$ cat src/rtl/reg_wb_scheduler.sv
// Register writeback scheduler: a busy scoreboard that stalls issue on
// RAW/WAW hazards, plus a round-robin arbiter for the single register-file
// write port shared by the ALU and LSU writeback paths.
//
// Ports:
//   clock, reset                 rising-edge clock, async active-high reset
//   issue_*                      decode-stage instruction and hazard stall
//   alu_wb_*, lsu_wb_*           writeback requesters (valid/ready handshake)
//   rf_addr_rd, rf_write_enable,
//   rf_data_rd                   register-file write port
//   busy_mask                    scoreboard state, bit i = write to xi in flight
//   wb_error                     sticky: writeback hit a non-busy nonzero register
module reg_wb_scheduler #(
    parameter int unsigned REG_ADDR_WIDTH = 5,
    parameter int unsigned DATA_WIDTH     = 32,
    localparam int unsigned NUM_REGS      = 2 ** REG_ADDR_WIDTH
) (
    input  logic                      clock,
    input  logic                      reset,
    input  logic                      issue_valid,
    input  logic [REG_ADDR_WIDTH-1:0] issue_rs1,
    input  logic [REG_ADDR_WIDTH-1:0] issue_rs2,
    input  logic [REG_ADDR_WIDTH-1:0] issue_rd,
    input  logic                      issue_writes_rd,
    output logic                      issue_stall,
    input  logic                      alu_wb_valid,
    input  logic [REG_ADDR_WIDTH-1:0] alu_wb_rd,
    input  logic [DATA_WIDTH-1:0]     alu_wb_data,
    output logic                      alu_wb_ready,
    input  logic                      lsu_wb_valid,
    input  logic [REG_ADDR_WIDTH-1:0] lsu_wb_rd,
    input  logic [DATA_WIDTH-1:0]     lsu_wb_data,
    output logic                      lsu_wb_ready,
    output logic [REG_ADDR_WIDTH-1:0] rf_addr_rd,
    output logic                      rf_write_enable,
    output logic [DATA_WIDTH-1:0]     rf_data_rd,
    output logic [NUM_REGS-1:0]       busy_mask,
    output logic                      wb_error
);

    localparam logic [0:0] GRANT_ALU = 1'b0;
    localparam logic [0:0] GRANT_LSU = 1'b1;

    logic [NUM_REGS-1:0]       busy_q;
    logic [NUM_REGS-1:0]       busy_d;
    logic [0:0]                last_grant_q;
    logic [0:0]                last_grant_d;
    logic                      wb_error_q;
    logic                      wb_error_d;

    logic                      grant_alu;
    logic                      grant_lsu;
    logic                      wb_fire;
    logic [REG_ADDR_WIDTH-1:0] wb_rd;
    logic [DATA_WIDTH-1:0]     wb_data;
    logic                      issue_set;
    logic                      wb_clear;

    // Hazard check uses registered busy only; a clear becomes visible next cycle.
    assign issue_stall = issue_valid &
                         (busy_q[issue_rs1] | busy_q[issue_rs2] |
                          (issue_writes_rd & busy_q[issue_rd]));

    assign issue_set = issue_valid & ~issue_stall & issue_writes_rd &
                       (issue_rd != '0);

    // Round-robin: on a tie the requester that did not win last time goes.
    assign grant_alu = alu_wb_valid & (~lsu_wb_valid | (last_grant_q == GRANT_LSU));
    assign grant_lsu = lsu_wb_valid & ~grant_alu;
    assign wb_fire   = grant_alu | grant_lsu;

    // Write-port mux; all-zero when idle.
    always_comb begin
        wb_rd   = '0;
        wb_data = '0;
        if (grant_alu) begin
            wb_rd   = alu_wb_rd;
            wb_data = alu_wb_data;
        end else if (grant_lsu) begin
            wb_rd   = lsu_wb_rd;
            wb_data = lsu_wb_data;
        end
    end

    assign wb_clear = wb_fire & (wb_rd != '0);

    // Next scoreboard, error and arbitration state; clear wins over set.
    always_comb begin
        busy_d       = busy_q;
        last_grant_d = last_grant_q;
        wb_error_d   = wb_error_q;
        if (issue_set) begin
            busy_d[issue_rd] = 1'b1;
        end
        if (wb_clear) begin
            busy_d[wb_rd] = 1'b0;
            if (!busy_q[wb_rd]) begin
                wb_error_d = 1'b1;
            end
        end
        busy_d[0] = 1'b0;
        if (grant_alu) begin
            last_grant_d = GRANT_ALU;
        end else if (grant_lsu) begin
            last_grant_d = GRANT_LSU;
        end
    end

    // State registers.
    always_ff @(posedge clock or posedge reset) begin
        if (reset) begin
            busy_q       <= '0;
            last_grant_q <= GRANT_LSU;
            wb_error_q   <= 1'b0;
        end else begin
            busy_q       <= busy_d;
            last_grant_q <= last_grant_d;
            wb_error_q   <= wb_error_d;
        end
    end

    assign alu_wb_ready    = grant_alu;
    assign lsu_wb_ready    = grant_lsu;
    assign rf_write_enable = wb_fire;
    assign rf_addr_rd      = wb_rd;
    assign rf_data_rd      = wb_data;
    assign busy_mask       = busy_q;
    assign wb_error        = wb_error_q;

endmodule

$ cat config.mk
export PLATFORM = asap7
export DESIGN_NAME = reg_wb_scheduler
export DESIGN_NICKNAME = d
export VERILOG_FILES = /design/src/rtl/reg_wb_scheduler.sv
export SDC_FILE = /design/constraint.sdc
export NUM_CORES = 1
export LEC_CHECK = 0
export BUFFER_PORTS_ARGS = -buffer_cell BUFx4_ASAP7_75t_R
export CAP_MARGIN = 20
export CORE_MARGIN = 1
export CORE_UTILIZATION = 49
export CORNER = WC
export CTS_CLUSTER_SIZE = 20
export DETAILED_ROUTE_END_ITERATION = 8
export PLACE_DENSITY = 0.8
export SLEW_MARGIN = 20
export SYNTH_ARGS = -nofsm -noshare
export SYNTH_HDL_FRONTEND = slang
export SYNTH_SLANG_ARGS = --single-unit
$ cat constraint.sdc
# times in ps, capacitances in fF
create_clock -name clock -period 685 [get_ports clock]
set_input_delay 34.25 -clock clock [delete_from_list [all_inputs] [get_ports clock]]
set_output_delay 34.25 -clock clock [all_outputs]
set_load 1 [all_outputs]
==> results of run 1 <==
==> per-layer routing <==
metal | track usage | vias to the layer above
M6 | 0 | 0
M7 | 0 | -
M5 | 0.0466 | 2
M2 | 0.287 | 2946
M1 | - | 2127
M4 | 0.0644 | 154
M3 | 0.264 | 686
==> cells in the mapped netlist (all sizes together), types with 2 or more instances <==
cell type	count
AND2	8
OR4	6
OA211	39
BUF	46
OR2	4
AOI22	15
AND4	8
OR3	18
AO21	57
INV	56
DFFASRHQN	33
OA21	13
AO32	17
OR5	17
NAND2	47
AND3	57
NOR2	21
AOI21	21
OAI21	8
AO222	2
==> power groups by stage <==
stage               combinational [uW]  clock (uW)  sequential (uW)
floorplan                         73.2           0             54.9
global placement                   116           0             57.7
detailed placement                 117           0             57.7
CTS                                118        26.9             56.7
global route                       123        28.0             57.3
finish                             119        26.7             57.0
==> registers in the layout, summed over array words and instances (netlist names) <==
| name | count |
|---|---|
| busy_mask | 31 |
| last_grant_q | 1 |
| wb_error | 1 |
==> critical path, cell delays in order, from the launching register on <==
cell and delay, ps:
DFFASRHQNx1 116, BUFx2 57, NAND2x1 18, OA211x2 60
OR3x1 45, AO32x1 47, AO21x1 44, BUFx2 61
OA21x2 45, BUFx4 40
==> area by class of cell <==
type | instances | area, um^2
well taps | 78 | 2.27
fillers | 623 | 37.7
repair buffers | 182 | 18.1
clock inverters | 2 | 0.160
inverters | 56 | 2.51
clock buffers | 6 | 0.539
tie cells | 34 | 1.49
flip-flops and latches | 33 | 12.5
multi-input cells | 360 | 36.1
==> per-stage QoR <==
stage / std cells / power [uW] / setup slack, ps / util
6_report: 751 / 202 / 36.0 / 0.662
4_1_cts: 751 / 201 / 42.1 / 0.662
3_5_place_dp: 741 / 175 / 62.8 / 0.654
3_3_place_gp: 741 / 174 / 70.7 / 0.654
2_1_floorplan: 529 / 128 / 126 / -
5_1_grt: 751 / 208 / 15.6 / 0.662
==> worst paths after layout <==
path	to	slack [ps]	start	cells past startpoint
worst min-delay path	busy_mask[18]	13	reset	2
worst max-delay path	issue_stall	36	busy_mask[15]	9
worst max register to register	busy_mask[2]	43	busy_mask[30]	8
max in group asynchronous	last_grant_q	572	reset	2
worst min register to register	busy_mask[22]	86	busy_mask[22]	1
min in group clock	last_grant_q	23	lsu_wb_valid	3
==> cell families (layout without fill, tap and decap cells) <==
kind of cell           count (synthesis)  after routing
buffers and inverters                102            246
DFF                                   33             33
AOI/OAI and AO/OA                    174            174
and+or+nand+nor                      186            186
other                                  2             34
==> timing repair <==
item,4_1_cts,5_1_grt
hold buffers,2,0
setup buffers,0,0
endpoints found under the hold margin,1,0
endpoints found under the setup margin,0,0
==> flow_summary.toml, run 1 <==
[outcome]
status = "finished clean"

[global_route]
grt_remaining_overflow = 0
grt_max_degree = 36
track_usage = 0.135
grt_pass1_wl_mm = 2.75
grt_pass1_vias = 5227

[pwr]
ir_drop_mv = 1.88
p_clk_frac = 0.132
switching_share = 0.415
p_leak_uw = 0.892
power_frac_comb = 0.586
power.switching_uw = 83.9
intPower_uw = 118
p_per_area_nw_per_um2 = 2740
p_seq_frac = 0.282

[die]
std_cell_rows = 39
die_area_um2 = 159
io_pins = 169
start_util = 0.495
die_w_um = 12.6
dieHeight_um = 12.6
coreArea_um2 = 111

[run]
max_cap_viol_count = 0

[route]
first_iter_violations = 197
ant_nets = 0
post-route-drc-count = 0
vias = 5915
viasPerCell = 7.88
dr_wl_m4_um = 324
first_pass_iters = 4
wl_per_cell_um = 2.44
wl_m2_um = 526
top_layer = "M6"
route.m3.wl_um = 847
routed_wl_mm = 1.83

[cts]
clock_path_buffers = 2
cts_inserted_buffers = 5
cts_sinks = 33
cts_tree = "built"
clk_pin_slew_worst_paths_ps = 50
htree_levels = 2
cts-root-buf = "BUFx2"
cts_resized = 0
clk_latency_ps = 79

[timing]
final-hold-violation-count = 0
min_period_ps = 649
fin_skew_ps = 7.66
tightest_slew_ps = 235
max_freq_mhz = 1540
period_share = 0.947
hold_slack_ps = 13.4
rsz0062_at_grt = "false"
setup_tns_ps = 0
slew_violations = 0
max_slew_margin = 0.267
finalSetupViolCount = 0

[synthesis]
synth_comb_area_leader = "compound AO/OA/AOI/OAI gates"
ys_top_cells_by_area = "DFFASRHQNx1 (23%), AND3x1 (9.0%), AO21x1 (8.9%)"
ys_ff_latch = 33
synthXorXnorAreaFrac = 0
synth.avg_cell_area_um2 = 0.111
ys_async_sr_fraction = 1.00
ys_seq_area_frac = 0.227
syn_area_um2 = 55.2
synth.top_cell.area_share = 0.227
yosys.area.top_type = "DFFASRHQNx1"
ys_warn_count = 1
synth.distinct_cells = 30
synth-simple-area-share = 0.307
synth_ff_type = "DFFASRHQNx1"
synthAdderAreaFrac = 0
synth_compound_area_frac = 0.347
synth_cells = 497

[layout]
area_delta_synth_final_pct = 33.6
fin_area_um2 = 73.7
finalNetCount = 767
mostFrequentLayoutCells = "BUFx4 (167), AND3x1 (57), AO21x1 (56)"
n_antenna_cell = 0
final_common_cell = "BUFx4"
drive_gt1_frac = 0.388

[setup_path]
worst-setup-path-type = "reg -> out"
critPathRequiredTime_ps = 651
arrival_ps = 615
start_kind = "flip-flop"
setup.worst_path.end_class = "output port"
cp_max_fo = 16

[placed_design]
dpl.hpwl_mm = 1.48
gp_congestion = 0.675
port_buffers = 167
dpl_cell_area_um2 = 72.9

[min_path]
hold_class = "in -> async"
Note: power is estimated with default switching activity, not from simulation.
==> run 2: changes to the inputs <==
- RECOVER_POWER: unset -> 100
==> flow_summary.toml, run 2 (same netlist as run 1, synthesis figures left out) <==
[timing]
slew_violations = 34
setup_tns_ps = 0
final-hold-violation-count = 0
period_share = 0.947
max_slew_margin = -0.414
rsz0062_at_grt = "false"
fin_skew_ps = 7.66
tightest_slew_ps = 452
max_freq_mhz = 1540
finalSetupViolCount = 0
min_period_ps = 649

[pwr]
power_frac_comb = 0.586
p_leak_uw = 0.891
ir_drop_mv = 1.88
switching_share = 0.415
intPower_uw = 118
p_clk_frac = 0.132
power.switching_uw = 83.9
p_per_area_nw_per_um2 = 2740
p_seq_frac = 0.282
total_power_uw = 202

[die]
io_pins = 169
die_area_um2 = 159
dieHeight_um = 12.6
coreArea_um2 = 111
start_util = 0.495
die_w_um = 12.6
std_cell_rows = 39

[min_path]
hold_class = "in -> reg"

[cts]
clk_latency_ps = 79
clock_path_buffers = 2
clk_pin_slew_worst_paths_ps = 50
htree_levels = 2
cts_sinks = 33
cts_resized = 0
cts-root-buf = "BUFx2"
cts_tree = "built"
cts_inserted_buffers = 5

[outcome]
violations = "max-slew violations"
status = "finished with violations"

[layout]
mostFrequentLayoutCells = "BUFx4 (167), AND3x1 (57), AO21x1 (56)"
area_delta_synth_final_pct = 33.5
fin_area_um2 = 73.7
finalNetCount = 767
n_antenna_cell = 0
fillCellCount = 623
fin_util = 0.661
regArea_um2 = 12.5
largest_register_ff_count = 31
multi_input_area_um2 = 36.1
final_common_cell = "BUFx4"
drive_gt1_frac = 0.386
final_cells = 751

[route]
ant_nets = 0
viasPerCell = 7.88
wl_m2_um = 526
route.m3.wl_um = 847
routed_wl_mm = 1.83
wl_per_cell_um = 2.44
first_iter_violations = 197
vias = 5915
first_pass_iters = 4
post-route-drc-count = 0
dr_wl_m4_um = 324

[placed_design]
dpl.hpwl_mm = 1.48
gp_congestion = 0.675
port_buffers = 167
dpl_cell_area_um2 = 72.9
dp_cells = 741

[setup_path]
arrival_ps = 615
crit_top_cell = "BUFx2"
start_kind = "flip-flop"
worst-setup-path-type = "reg -> out"
crit_chain = "BUFx2, NAND2x1, OA211x2, OR3x1, AO32x1, AO21x1, BUFx2, OA21x2, BUFx4"
slowest_delay_ps = 116
critPathRequiredTime_ps = 651
crit_path_top_delay_cell = "DFFASRHQNx1"
setup.worst_path.end_class = "output port"
cp_max_fo = 16

[global_route]
track_usage = 0.135
grt_pass1_wl_mm = 2.75
grt_max_degree = 36
grt_remaining_overflow = 0
grt_pass1_vias = 5227

[run]
max_cap_viol_count = 0
==> run 2: power by group through the flow <==
stage          combinational, uW  clock, uW  sequential (uW)
3_3_place_gp                 116          0             57.7
2_1_floorplan               73.2          0             54.9
3_5_place_dp                 117          0             57.7
6_report                     119       26.7             57.0
5_1_grt                      123       28.0             57.4
4_1_cts                      118       26.9             56.7
==> run 2: final cells by class <==
| cell class | count | area share |
|---|---|---|
| multi-input cells | 360 | 0.490 |
| repair buffers | 182 | 0.246 |
| flip-flops and latches | 33 | 0.170 |
| inverters | 56 | 0.0338 |
| well taps | 78 | 0.0309 |
| tie cells | 34 | 0.0202 |
| clock buffers | 6 | 0.00732 |
| clock inverters | 2 | 0.00218 |
==> run 2: stage by stage <==
stage	hold slack, ps	setup WS [ps]
3_5_place_dp	83.7	62.8
6_report	23.5	36.0
4_1_cts	15.1	42.1
3_3_place_gp	83.2	70.7
2_1_floorplan	47.7	126
5_1_grt	16.7	15.6
==> run 2: path summary, 6_finish.rpt <==
kind                                 endpoint  cells after the start           from  slack (ps)
max in group asynchronous        last_grant_q                      2          reset         443
worst min register to register  busy_mask[22]                      1  busy_mask[22]          86
worst max register to register   busy_mask[2]                      8  busy_mask[30]          43
worst max-delay path              issue_stall                      9  busy_mask[15]          36
worst min-delay path             last_grant_q                      3   lsu_wb_valid          23
min in group asynchronous       busy_mask[18]                      2          reset          82
==> run 2: repair_timing <==
| action | 4_1_cts | 5_1_grt |
|---|---|---|
| endpoints found under the hold margin | 1 | 0 |
| hold buffers | 2 | 0 |
| setup buffers | 0 | 0 |
==> run 2: worst max-delay path: cells and delay by family (launching register included) <==
kind / cells / cell delay (ps)
AOI/OAI and AO/OA: 4 / 195
and+or+nand+nor: 2 / 63
buffers and inverters: 3 / 158
DFF: 1 / 116
==> run 2: layer usage <==
layer,vias to the layer above,GRT usage,share of wire
M1,2127,-,-
M5,2,0.0466,0.071
M6,0,0,0.0011
M3,686,0.264,0.46
M4,154,0.0644,0.18
M7,-,0,0
M2,2946,0.287,0.29
==> run 3: changes to the inputs <==
- clock period: 685 -> 820 ps (I/O delays scaled with it)
==> flow_summary.toml, run 3 (same netlist as run 1, synthesis figures left out) <==
[outcome]
status = "finished with violations"
violations = "max-slew violations"

[timing]
finalSetupViolCount = 0
fin_skew_ps = 9.27
slew_violations = 34
setup_tns_ps = 0
tightest_slew_ps = 456
final-hold-violation-count = 0
rsz0062_at_grt = "false"
min_period_ps = 690
max_freq_mhz = 1450
hold_slack_ps = 24.0
max_slew_margin = -0.426
period_share = 0.841

[layout]
final_common_cell = "BUFx4"
fillCellCount = 683
multi_input_area_um2 = 36.1
drive_gt1_frac = 0.375
regArea_um2 = 12.5
n_antenna_cell = 0
largest_register_ff_count = 31
mostFrequentLayoutCells = "BUFx4 (167), AO21x1 (57), AND3x1 (57)"
final_cells = 742
finalNetCount = 758
area_delta_synth_final_pct = 32.3

[route]
first_pass_iters = 4
first_iter_violations = 184
routed_wl_mm = 1.81
wl_per_cell_um = 2.44
viasPerCell = 7.78
vias = 5772
post-route-drc-count = 0
ant_nets = 0

[placed_design]
gp_congestion = 0.646
dpl.hpwl_mm = 1.46
port_buffers = 167
dp_cells = 732

[die]
coreArea_um2 = 111
std_cell_rows = 39
dieHeight_um = 12.6
die_w_um = 12.6
die_area_um2 = 159
start_util = 0.495
io_pins = 169

[setup_path]
crit_path_top_delay_cell = "DFFASRHQNx1"
worst-setup-path-type = "reg -> out"
path_depth = 8
slowest_delay_ps = 144
critPathRequiredTime_ps = 779
cp_max_fo = 18
crit_path_end = "issue_stall"
r2r_cells = 10
crit_top_cell = "AO21x1"
start_kind = "flip-flop"
crit_start = "busy_mask[31]"
r2r_slack_ps = 138
r2r_start = "last_grant_q"
crit_chain = "NAND2x1, OA211x2, AO21x1, OR5x1, OA31x2, AO21x1, OA21x2, BUFx4"
critPathTopFamily = "compound AO/OA/AOI/OAI gates"
arrival_ps = 649
reg2reg_to = "wb_error"
setup.worst_path.end_class = "output port"
timing.critical_path.buf_inv = 1

[cts]
clk_latency_ps = 81
clk_pin_slew_worst_paths_ps = 53
cts_inserted_buffers = 5
htree_levels = 2
clock_path_buffers = 2
cts_resized = 0
cts_sinks = 33
cts_tree = "built"
cts-root-buf = "BUFx2"

[pwr]
p_per_area_nw_per_um2 = 2290
ir_drop_mv = 1.32
total_power_uw = 167
p_leak_uw = 0.878

[run]
max_cap_viol_count = 0

[min_path]
hold_class = "in -> reg"

[global_route]
grt_remaining_overflow = 0
grt_pass1_vias = 5342
track_usage = 0.133
grt_pass1_wl_mm = 2.74
grt_max_degree = 38
## run 3: layer usage
layer	vias up	wire length (um)	track usage
M1	2109	-	-
M2	2922	541	0.268
M3	605	851	0.259
M4	132	322	0.0836
M5	4	95	0.0415
M6	0	0	0
M7	-	0	0
## run 3: cell type report
class	count	share of cell area
tie	34	0.0204
sequential	33	0.171
clock inverter	1	0.000998
clock buffer	7	0.00839
inverter	56	0.0339
tap	78	0.0312
multi-input combinational	360	0.494
timing repair buffer	173	0.239
## run 3: worst min-delay path, stage by stage
cell	delay, ps
BUFx2	20
BUFx4	33
NAND2x1	14
OA21x2	25
## run 3: stage by stage
| step | setup WS [ps] | util | cell area [um^2] |
|---|---|---|---|
| floorplan | 261 | - | 56.6 |
| global placement | 191 | 0.648 | 72.2 |
| detailed placement | 185 | 0.648 | 72.2 |
| CTS | 164 | 0.655 | 73.0 |
| global route | 110 | 0.655 | 73.0 |
| finish | 130 | 0.655 | 73.0 |
## run 3: timing repair
action,4_1_cts,5_1_grt
setup buffers,0,0
hold buffers,1,1
hold endpoints to repair,1,1
## run 3: worst min path at each step
stage             startpoint             to  cells after the start
5_1_grt         alu_wb_valid   last_grant_q                      4
6_report        alu_wb_valid   last_grant_q                      4
2_1_floorplan   alu_wb_valid   last_grant_q                      2
3_5_place_dp   busy_mask[30]  busy_mask[30]                      1
4_1_cts         lsu_wb_valid   last_grant_q                      2
3_3_place_gp   busy_mask[30]  busy_mask[30]                      1
## run 3: power by group
group,internal (uW),switching [uW],leakage (uW)
clock network,9.39,12.9,0.0100
logic,52.6,42.7,0.801
registers,35.6,13.1,0.0670
